$ cat src/rtl/spi_slave.sv
// SPI mode-0 responder: inputs synchronised into clk, full-duplex word shifting,
// one-entry transmit holding register with valid/ready write handshake.
module spi_slave #(
   parameter int DATA_WIDTH  = 8,
   parameter int SYNC_STAGES = 2
) (
   input  logic                  clk,
   input  logic                  rst,
   input  logic                  sck,
   input  logic                  ss_n,
   input  logic                  mosi,
   output logic                  miso,
   output logic                  miso_oe,
   input  logic [DATA_WIDTH-1:0] tx_data,
   input  logic                  tx_valid,
   output logic                  tx_ready,
   output logic [DATA_WIDTH-1:0] rx_data,
   output logic                  rx_valid,
   output logic                  busy,
   output logic                  tx_underrun
);

   localparam int CNT_W = (DATA_WIDTH > 2) ? $clog2(DATA_WIDTH) : 1;
   localparam logic [CNT_W-1:0] LAST_BIT = CNT_W'(DATA_WIDTH - 1);

   typedef enum logic [0:0] {
      IDLE  = 1'b0,
      SHIFT = 1'b1
   } state_t;

   state_t state, state_next;

   logic [SYNC_STAGES-1:0] sck_pipe, ss_pipe, mosi_pipe;
   logic                   sck_d, ss_d;
   logic                   sck_s, ss_s, mosi_s;
   logic                   sck_rise, sck_fall, ss_rise, ss_fall;

   logic [CNT_W-1:0]      bit_cnt, bit_cnt_next;
   logic [DATA_WIDTH-1:0] tx_shift, tx_shift_next;
   logic [DATA_WIDTH-1:0] rx_shift, rx_shift_next;
   logic [DATA_WIDTH-1:0] rx_data_next;
   logic [DATA_WIDTH-1:0] hold_data, hold_data_next;
   logic                  hold_full, hold_full_next;
   logic                  rx_valid_next, underrun_next;
   logic                  load;

   // ss_n synchroniser resets to deselected so reset never looks like a frame start.
   always_ff @(posedge clk or posedge rst) begin
      if (rst) begin
         sck_pipe  <= '0;
         ss_pipe   <= '1;
         mosi_pipe <= '0;
         sck_d     <= 1'b0;
         ss_d      <= 1'b1;
      end else begin
         sck_pipe  <= {sck_pipe[SYNC_STAGES-2:0], sck};
         ss_pipe   <= {ss_pipe[SYNC_STAGES-2:0], ss_n};
         mosi_pipe <= {mosi_pipe[SYNC_STAGES-2:0], mosi};
         sck_d     <= sck_pipe[SYNC_STAGES-1];
         ss_d      <= ss_pipe[SYNC_STAGES-1];
      end
   end

   assign sck_s    = sck_pipe[SYNC_STAGES-1];
   assign ss_s     = ss_pipe[SYNC_STAGES-1];
   assign mosi_s   = mosi_pipe[SYNC_STAGES-1];
   assign sck_rise = sck_s & ~sck_d;
   assign sck_fall = ~sck_s & sck_d;
   assign ss_rise  = ss_s & ~ss_d;
   assign ss_fall  = ~ss_s & ss_d;

   always_ff @(posedge clk or posedge rst) begin
      if (rst) begin
         state       <= IDLE;
         bit_cnt     <= '0;
         tx_shift    <= '0;
         rx_shift    <= '0;
         rx_data     <= '0;
         rx_valid    <= 1'b0;
         tx_underrun <= 1'b0;
         hold_data   <= '0;
         hold_full   <= 1'b0;
      end else begin
         state       <= state_next;
         bit_cnt     <= bit_cnt_next;
         tx_shift    <= tx_shift_next;
         rx_shift    <= rx_shift_next;
         rx_data     <= rx_data_next;
         rx_valid    <= rx_valid_next;
         tx_underrun <= underrun_next;
         hold_data   <= hold_data_next;
         hold_full   <= hold_full_next;
      end
   end

   always_comb begin
      state_next     = state;
      bit_cnt_next   = bit_cnt;
      tx_shift_next  = tx_shift;
      rx_shift_next  = rx_shift;
      rx_data_next   = rx_data;
      rx_valid_next  = 1'b0;
      underrun_next  = 1'b0;
      hold_data_next = hold_data;
      hold_full_next = hold_full;
      load           = 1'b0;

      case (state)
         IDLE: begin
            if (ss_fall) begin
               state_next   = SHIFT;
               bit_cnt_next = '0;
               load         = 1'b1;
            end
         end
         SHIFT: begin
            if (ss_rise) begin
               state_next    = IDLE;
               bit_cnt_next  = '0;
               tx_shift_next = '0;
               rx_shift_next = '0;
            end else if (sck_rise) begin
               rx_shift_next = {rx_shift[DATA_WIDTH-2:0], mosi_s};
               if (bit_cnt == LAST_BIT) begin
                  bit_cnt_next  = '0;
                  rx_data_next  = {rx_shift[DATA_WIDTH-2:0], mosi_s};
                  rx_valid_next = 1'b1;
               end else begin
                  bit_cnt_next = bit_cnt + CNT_W'(1);
               end
            end else if (sck_fall) begin
               if (bit_cnt != '0) begin
                  tx_shift_next = {tx_shift[DATA_WIDTH-2:0], 1'b0};
               end else begin
                  load = 1'b1;
               end
            end
         end
         default: state_next = IDLE;
      endcase

      // Load sees the pre-write holding state; a same-cycle write lands for the next word.
      if (load) begin
         if (hold_full) begin
            tx_shift_next  = hold_data;
            hold_full_next = 1'b0;
         end else begin
            tx_shift_next = '0;
            underrun_next = 1'b1;
         end
      end

      if (tx_valid && !hold_full) begin
         hold_data_next = tx_data;
         hold_full_next = 1'b1;
      end
   end

   assign tx_ready = ~hold_full;
   assign busy     = (state == SHIFT);
   assign miso_oe  = (state == SHIFT);
   assign miso     = (state == SHIFT) ? tx_shift[DATA_WIDTH-1] : 1'b0;

endmodule

$ cat config.mk
export PLATFORM = ihp-sg13g2
export DESIGN_NAME = spi_slave
export DESIGN_NICKNAME = d
export VERILOG_FILES = /design/src/rtl/spi_slave.sv
export SDC_FILE = /design/constraint.sdc
export NUM_CORES = 1
export LEC_CHECK = 0
export BUFFER_PORTS_ARGS = -buffer_cell sg13g2_buf_2
export CELL_PAD_IN_SITES_DETAIL_PLACEMENT = 1
export CELL_PAD_IN_SITES_GLOBAL_PLACEMENT = 1
export CORE_AREA = 20 20 104 107
export DETAILED_ROUTE_END_ITERATION = 12
export DIE_AREA = 0 0 124 127
export PLACE_DENSITY_LB_ADDON = 0.1
export SETUP_SLACK_MARGIN = 0.4
export SYNTH_ARGS = -nofsm -noshare
export SYNTH_HDL_FRONTEND = slang
export SYNTH_SLANG_ARGS = --single-unit
$ cat constraint.sdc
create_clock -name clk -period 1.87 [get_ports clk]
set_input_delay 0.0935 -clock clk [delete_from_list [all_inputs] [get_ports clk]]
set_output_delay 0.0935 -clock clk [all_outputs]
set_load 0.01 [all_outputs]
### Word-level counts from Yosys, hierarchy flattened

Cells that the tools add are included.

* reductions and logical operators: 12
* $add $sub $neg: 1
* bitwise operators: 11
* muxes and demuxes: 31
* equal/unequal tests: 4

Operators with widths (number)
* two-way mux 8 bit: 7
* two-way mux 1 bit: 15
* two-way mux 7 bit: 2
* two-way mux 3 bit: 4
* nonzero test 3 bit: 3
* AND reduction 4 bit: 2
* NOT 1 bit: 7
* != test 3 x 1 -> 1 bit (second input constant): 2
* one-hot mux 3 bit (2 select lines): 1
* nonzero test 2 bit: 3
* bitwise AND 1 bit: 4
* one-hot mux 1 bit (2 select lines): 2
* AND reduction 2 bit: 2
* adder 3 x 1 -> 3 bit (second input constant): 1
* == test 3 bit (second input constant): 1
* != test 2 bit (second input constant): 1
* logical AND 1 bit: 1
* logical NOT 1 bit: 1

* register bits: 46
* output and inout port bits: 14
* logic and storage cells: 73

### Depth between registers and ports, before layout

Gate-level depths: netlist (run 1).

* depth in word-level cells: 8
* depth in mapped cells: 6
* mapped depth without buffers: 5

### Worst setup path before layout (run 1)

No wires, ideal clock.

* kind: register to register
* from: register sck_pipe[1]
* to: register rx_data[0]
* path buffers: 2
* data required time: 1.748 ns
* slack: 0.795 ns
* stages on the path, launching flop included: 7
* arrival: 0.953 ns
* cell sequence: dfrbpq_1 > nor2b_2 > and3_1 > buf_8 > and4_1 > buf_8 > mux2_1

* cells in the longest elaborated chain, start to end: 2

Ends and longest elaborated chain
* start, declared: RTL line 33 `logic [SYNC_STAGES-1:0] sck_pipe, ss_pipe, mosi_pipe;`
* start signal, assigned: RTL line 56 `sck_pipe <= {sck_pipe[SYNC_STAGES-2:0], sck};`
* bitwise AND 1 bit: RTL line 67 `assign sck_rise = sck_s & ~sck_d;`
* AND reduction 4 bit (no source line)
* end signal, assigned: RTL line 88 `rx_data <= rx_data_next;`
* end, declared: RTL line 17 `output logic [DATA_WIDTH-1:0] rx_data,`

No other way between the ends.
A chain may end at the register's enable or synchronous reset.

### Final worst setup path (run 1)

* from: register state, in the netlist busy
* to: register rx_data[6]

* cells in the longest elaborated chain, start to end: 1

Ends and longest elaborated chain
* start, declared: RTL line 31 `state_t state, state_next;`
* start signal, assigned: RTL line 84 `state <= state_next;`
* AND reduction 4 bit (no source line)

No other way between the ends.

==> results of run 1 <==
-- stage by stage --
stage	cells	util (%)
6_report	205	56.0
2_1_floorplan	158	-
3_5_place_dp	191	53.1
4_1_cts	205	55.8
5_1_grt	205	56.0
3_3_place_gp	191	53.1
-- synth_stat cells --
library cell / number / share of area [%]
buf_1: 4 / 0.84
nand2_1: 10 / 2.1
nor4_1: 1 / 0.32
inv_1: 12 / 1.9
and4_1: 1 / 0.42
a221oi_1: 1 / 0.42
buf_4: 1 / 0.42
and2_1: 4 / 1.1
a21oi_1: 7 / 1.8
mux2_1: 16 / 8.4
nor2b_1: 5 / 1.3
nand2b_1: 5 / 1.3
nor2b_2: 1 / 0.37
nand3_1: 14 / 3.7
buf_8: 2 / 1.4
nor2_1: 3 / 0.63
a21o_1: 1 / 0.37
o21ai_1: 4 / 1.1
and3_1: 1 / 0.37
nand4_1: 1 / 0.32
dfrbpq_1: 46 / 66
a22oi_1: 7 / 2.2
nand3b_1: 7 / 2.6
nor3_1: 4 / 1.1
-- worst register-to-register path, stage delays in order, from the launching register on --
cell,delay [ps]
dfrbpq_1,260
buf_2,150
and3_2,200
and4_1,200
buf_1,200
mux2_1,200
-- layer usage --
layer	GRT usage [%]	up-vias	part of all wire, %
Metal2	13.6	545	57
Metal5	0	-	0
Metal1	-	680	-
Metal3	7.09	7	42
Metal4	0	0	0.41
-- final timing paths --
| check | startpoint | to | slack [ps] |
|---|---|---|---|
| min in group asynchronous | rst | mosi_pipe[1] | 290 |
| setup / recovery | busy | rx_data[6] | 540 |
| max in group asynchronous | rst | rx_shift[2] | 1260 |
| setup reg to reg | busy | rx_data[6] | 540 |
| hold reg to reg | sck_pipe[0] | sck_pipe[1] | 200 |
| hold / removal | tx_data[7] | hold_data[7] | 50 |
-- kinds of logic after synthesis --
group           after synthesis
compound gates               20
buf+inv                      19
flops                        46
mux                          16
simple gates                 57
-- cell type report --
cell class	count	area, um2	share of cell area (%)
multi-input cells	93	1040	26.7
flip-flops and latches	46	2250	57.9
clock inverters	2	10.9	0.280
inverters	12	65.3	1.68
clock buffers	9	131	3.36
repair buffers	43	390	10.0
-- registers in the layout, summed over array words and instances (netlist names) --
register / flops
ss_pipe: 2
tx_shift: 8
tx_underrun: 1
hold_data: 8
bit_cnt: 3
mosi_pipe: 2
busy: 1
rx_shift: 7
rx_data: 8
sck_pipe: 2
rx_valid: 1
sck_d: 1
ss_d: 1
hold_full: 1
-- repair_timing --
item | 4_1_cts | 5_1_grt
setup endpoints to repair | 0 | 14
hold buffers | 3 | 0
setup buffers | 0 | 0
gates resized for setup | 0 | 3
endpoints found under the hold margin | 3 | 0
-- power by group through the flow --
stage	registers, mW	clock network [mW]	logic [mW]
floorplan	1.65	0	0.196
global placement	1.68	0	0.244
detailed placement	1.68	0	0.257
CTS	1.67	0.397	0.261
global route	1.68	0.426	0.287
finish	1.66	0.381	0.258
==> out/qor.yml, run 1 <==
final_layout:
  diodes: 0
  syn_to_final_growth_pct: 13.1
  num-fill-cells: 439
  layout_common_cells: "dfrbpq_1 (46), buf_2 (28), mux2_1 (16)"
  drive_gt1_share_pct: 19.5
  fin_area_um2: 3890
  final_common_cell: "dfrbpq_1"
  final_nets: 219
clock_network:
  clk_pin_slew_ps: 50
  cts_tree: "built"
  htreeDepth: 3
  max-clock-path-buffers: 2
  cts_sinks: 46
  insertion_delay_ps: 230
  cts.root.buffer_cell: "buf_4"
  cts_buffers: 9
sta:
  slew_headroom_pct: 82.7
  finalClockSkew_ps: 6.81
  finalHoldViolCount: 0
  tns_ps: 0
  fin_crit_sh_pct: 71.1
  max_freq_mhz: 752
  drv_fanout: 0
  worst_slew_pin_slew_ps: 433
  fin_ws_ps: 541
  final-setup-viol-count: 0
  hold-worst-slack_ps: 54.2
  finalMaxSlewViolations: 0
  rsz0062_at_grt: "false"
  finalCriticalPeriod_ps: 1330
critical_path:
  slowest_stage: "dfrbpq_1"
  end_kind: "register"
  required_ps: 1980
  critPathKind: "register to register"
  cp_top_family: "simple AND/OR/NAND/NOR gates"
  arrival_ps: 1440
  crit_buf_inv: 2
  reg2regPathDepth: 5
  cp.depth: 5
  slowest_delay_ps: 260
  crit_chain: "buf_2 -> and3_2 -> and4_1 -> buf_1 -> mux2_1"
  cp-start-kind: "register"
  critPathMaxFanout: 8
synthesis:
  muxShareOfSynthArea_pct: 8.44
  synth-xor-area-share_pct: 0
  yosys.area_share.simple_pct: 15.6
  ys_ff_latch: 46
  syn_inst: 158
  yosysWarnings: 1
  syn_area_um2: 3440
  ys_seq_area_share_pct: 65.5
  syn-num-nets: 172
  synth_comb_area_leader: "simple AND/OR/NAND/NOR gates"
  ys_types: 24
  synth_compound_area_share_pct: 5.90
  synth_area_per_cell_um2: 21.8
placed_design:
  post-dp-hpwl_um: 4100
  placed_area_um2: 3690
  globalplace.congestion: 0.492
  io_buffers: 27
  post-place-ws_ps: 482
pwr:
  total_power_mw: 2.30
  power_frac_comb_pct: 11.2
  swShare_pct: 17.2
  internal_power_mw: 1.91
  p_sw_mw: 0.397
  ir_drop_v: 0.00300
  p_per_area_nw_per_um2: 592
  pwr-share-seq_pct: 72.2
  p_leak_nw: 195
  clkPwrFrac_pct: 16.6
floorplanning:
  die_area_um2: 15700
  core_um2: 6950
  die_w_um: 124
  taps: 0
  dieHeight_um: 127
  floorplan.initialDensity_pct: 49.5
  io_pins: 28
  num_rows: 22
global_routing:
  grt_overflow: 0
  antenna_found_initial: 0
  first_global_vias: 1373
  grt_pass1_wl_um: 8540
  grt_max_degree: 9
  grt_usage_pct: 4.93
routing:
  detail-route-antenna-nets: 0
  routed_wl_um: 5180
  metal4_length_um: 21
  metal3WireLength_um: 2190
  drc: 0
  vias: 1232
  firstDrtPassIters: 4
  dr.first_iter.drc_count: 15
  wl_metal2_um: 2970
  wire_per_inst_um: 25.3
  vias_per_cell: 6.01
min_path:
  whs_path_depth: 2
  hold_class: "primary input to register"
status:
  outcome: "finished, final reports clean"
flow_run:
  maxCapViolations: 0
Power figures use the tool's default switching activity.
==> inputs of run 2 (changes only) <==
Settings changed: ABC_AREA from default to 1, CORE_AREA 20 20 104 107 to 20 20 110 113, DIE_AREA 0 0 124 127 to 0 0 130 133.
Clock period 1.87 ns to 1.4 ns, I/O delays scaled along.
==> run 2 against run 1 <==
Worst setup slack worse by 160 ps. Worst hold slack got worse by 22 ps. Combinational power up 110%. Critical path type unchanged. Sequential power grew 37%. Synthesized cell count grew 20%. Critical endpoint is now tx_shift[1]. Largest power group unchanged. Cell count grew 25%.
==> out/qor.yml, run 2 <==
placed_design:
  globalplace.congestion: 0.490
  post-place-ws_ps: 217
  io_buffers: 27
  post-dp-hpwl_um: 4300
sta:
  tns_ps: 0
  drv_fanout: 0
  rsz0062_at_grt: "true"
  finalCriticalPeriod_ps: 1020
  fin_ws_ps: 381
  slew_headroom_pct: 90.4
  worst_slew_pin_slew_ps: 240
  finalClockSkew_ps: 10.4
  fin_crit_sh_pct: 72.8
  finalMaxSlewViolations: 0
  finalHoldViolCount: 0
  max_freq_mhz: 982
  final-setup-viol-count: 0
min_path:
  hp-start: "tx_data[3]"
  hold_class: "primary input to register"
  whs_path_depth: 2
  holdPathEnd: "hold_data[3]"
global_routing:
  antenna_found_initial: 0
  grt_pass1_wl_um: 9720
  grt_max_degree: 9
  first_global_vias: 1572
  grt_overflow: 0
  grt_usage_pct: 5.09
final_layout:
  utilization_pct: 53.9
  reg.largest.list: "hold_data (8), rx_data (8), tx_shift (8)"
  drive_gt1_share_pct: 27.0
  final_common_cell: "nand2_1"
  syn_to_final_growth_pct: 19.9
  final_nets: 270
  diodes: 0
  layout_common_cells: "nand2_1 (44), dfrbpq_1 (41), buf_2 (31)"
  num-fill-cells: 506
routing:
  routed_wl_um: 6260
  wl_metal2_um: 3520
  dr.first_iter.drc_count: 46
  drc: 0
  metal4_length_um: 43
  vias_per_cell: 5.79
  firstDrtPassIters: 4
  vias: 1481
  metal3WireLength_um: 2700
  detail-route-antenna-nets: 0
  wire_per_inst_um: 24.5
floorplanning:
  io_pins: 28
  dieHeight_um: 133
  core_um2: 7800
  num_rows: 23
  taps: 0
  floorplan.initialDensity_pct: 45.0
  die_area_um2: 17300
  die_w_um: 130
flow_run:
  maxCapViolations: 0
pwr:
  p_leak_nw: 223
  p_sw_mw: 0.663
  power_frac_comb_pct: 15.9
  clkPwrFrac_pct: 15.8
  swShare_pct: 19.9
  p_per_area_nw_per_um2: 792
  internal_power_mw: 2.67
  ir_drop_v: 0.00540
  pwr-share-seq_pct: 68.3
clock_network:
  cts.root.buffer_cell: "buf_4"
  htreeDepth: 3
  cts_buffers: 9
  max-clock-path-buffers: 2
  clk_pin_slew_ps: 50
  insertion_delay_ps: 230
  cts_sinks: 46
  cts_tree: "built"
critical_path:
  critPathKind: "register to register"
  arrival_ps: 1130
  cp-start-kind: "register"
  reg2regPathDepth: 10
  end_kind: "register"
  r2r-start: "ss_d"
  critPathMaxFanout: 7
  required_ps: 1510
  reg2reg_slack_ps: 380
  r2r-end: "tx_shift[1]"
synthesis:
  synth_top_cell_area_share_pct: 64.2
  syn_area_um2: 3510
  yosys.cell_count.top_type: "nand2_1"
  ys_seq_area_share_pct: 64.2
  synth_area_leader_cell: "dfrbpq_1"
  netlist_top_cells_count: "nand2_1 (51), dfrbpq_1 (46), inv_1 (17), o21ai_1 (16), nand3_1 (11)"
  syn_inst: 190
  syn-num-nets: 204
  ys_types: 20
  synth.area.top_cells: "dfrbpq_1 (64%), nand2_1 (11%), mux2_1 (4.7%)"
  yosysWarnings: 1
  ys_ff_latch: 46
  synth_top_flop_cell: "dfrbpq_1"
  synth_area_per_cell_um2: 18.5
status:
  outcome: "finished, final reports clean"
run 2: cell types whose count changed in the layout (fill, tap and decap cells not counted), sizes merged, moves of 7 or more:
| cell | previous run | this run |
|---|---|---|
| buf | 49 | 68 |
| inv | 14 | 21 |
| mux2 | 16 | 9 |
| nand2 | 10 | 53 |
| nand3b | 7 | 0 |
| nand4 | 1 | 8 |
| nor2 | 3 | 10 |
| o21ai | 4 | 16 |
run 2: cells by family (layout without fill, tap and decap cells):
family,Yosys count,after routing,synth area share [%]
compound gates,21,21,5.48
buf+inv,26,92,5.07
flops,46,46,64.2
mux,9,9,4.65
simple gates,88,88,20.6
run 2: worst max path at each step:
stage / from / end / slack [ps] / cells after the start
2_1_floorplan: busy / rx_data[0] / 450 / 7
3_3_place_gp: busy / tx_shift[4] / 280 / 8
3_5_place_dp: busy / tx_shift[4] / 220 / 8
4_1_cts: ss_pipe[1] / tx_shift[5] / 400 / 8
5_1_grt: ss_d / tx_shift[3] / 320 / 10
6_report: ss_d / tx_shift[1] / 380 / 10
run 2: layout make-up:
type,instances,area (um2),area share (%)
Sequential cell,46,2260,53.8
Timing Repair Buffer,62,572,13.6
Multi-Input combinational cell,118,1120,26.6
Clock buffer,9,131,3.11
Inverter,19,112,2.67
Clock inverter,2,10.9,0.259
run 2: worst max-delay path: stages, from the launching register on:
cell,delay [ps]
dfrbpq_2,200
inv_4,30
nor2_2,100
nor2_2,80
nand2_2,70
nand3_1,100
nor2b_1,100
nor2_2,60
buf_8,100
nand2_1,30
nand2_1,40
run 2: per-layer routing:
metal	global-route usage, %	up-vias	share of wire [%]
Metal4	0	0	0.69
Metal1	-	784	-
Metal2	13.2	685	56
Metal5	0	-	0
Metal3	7.88	12	43
run 2: repair_timing:
action / 4_1_cts / 5_1_grt
endpoints found under the setup margin: 14 / 24
hold endpoints to repair: 3 / 0
hold buffers: 3 / 0
setup buffers: 7 / 9
pin swaps: 5 / 6
resized for setup: 15 / 10
run 2: per-stage QoR:
stage	power [mW]	cells	hold slack (ps)	cell area, um2
floorplan	2.59	190	102	3510
global placement	2.70	226	162	3810
detailed placement	2.74	226	163	3810
CTS	3.29	247	21.6	4090
global route	3.46	256	9.02	4210
finish	3.33	256	32.0	4210
run 2: power groups by stage:
| stage | clock network, mW | logic [mW] | registers, mW |
|---|---|---|---|
| after floorplan | 0 | 0.337 | 2.25 |
| after global placement | 0 | 0.424 | 2.28 |
| after detailed placement | 0 | 0.443 | 2.29 |
| after CTS | 0.535 | 0.474 | 2.28 |
| after global routing | 0.582 | 0.589 | 2.29 |
| final | 0.526 | 0.531 | 2.27 |
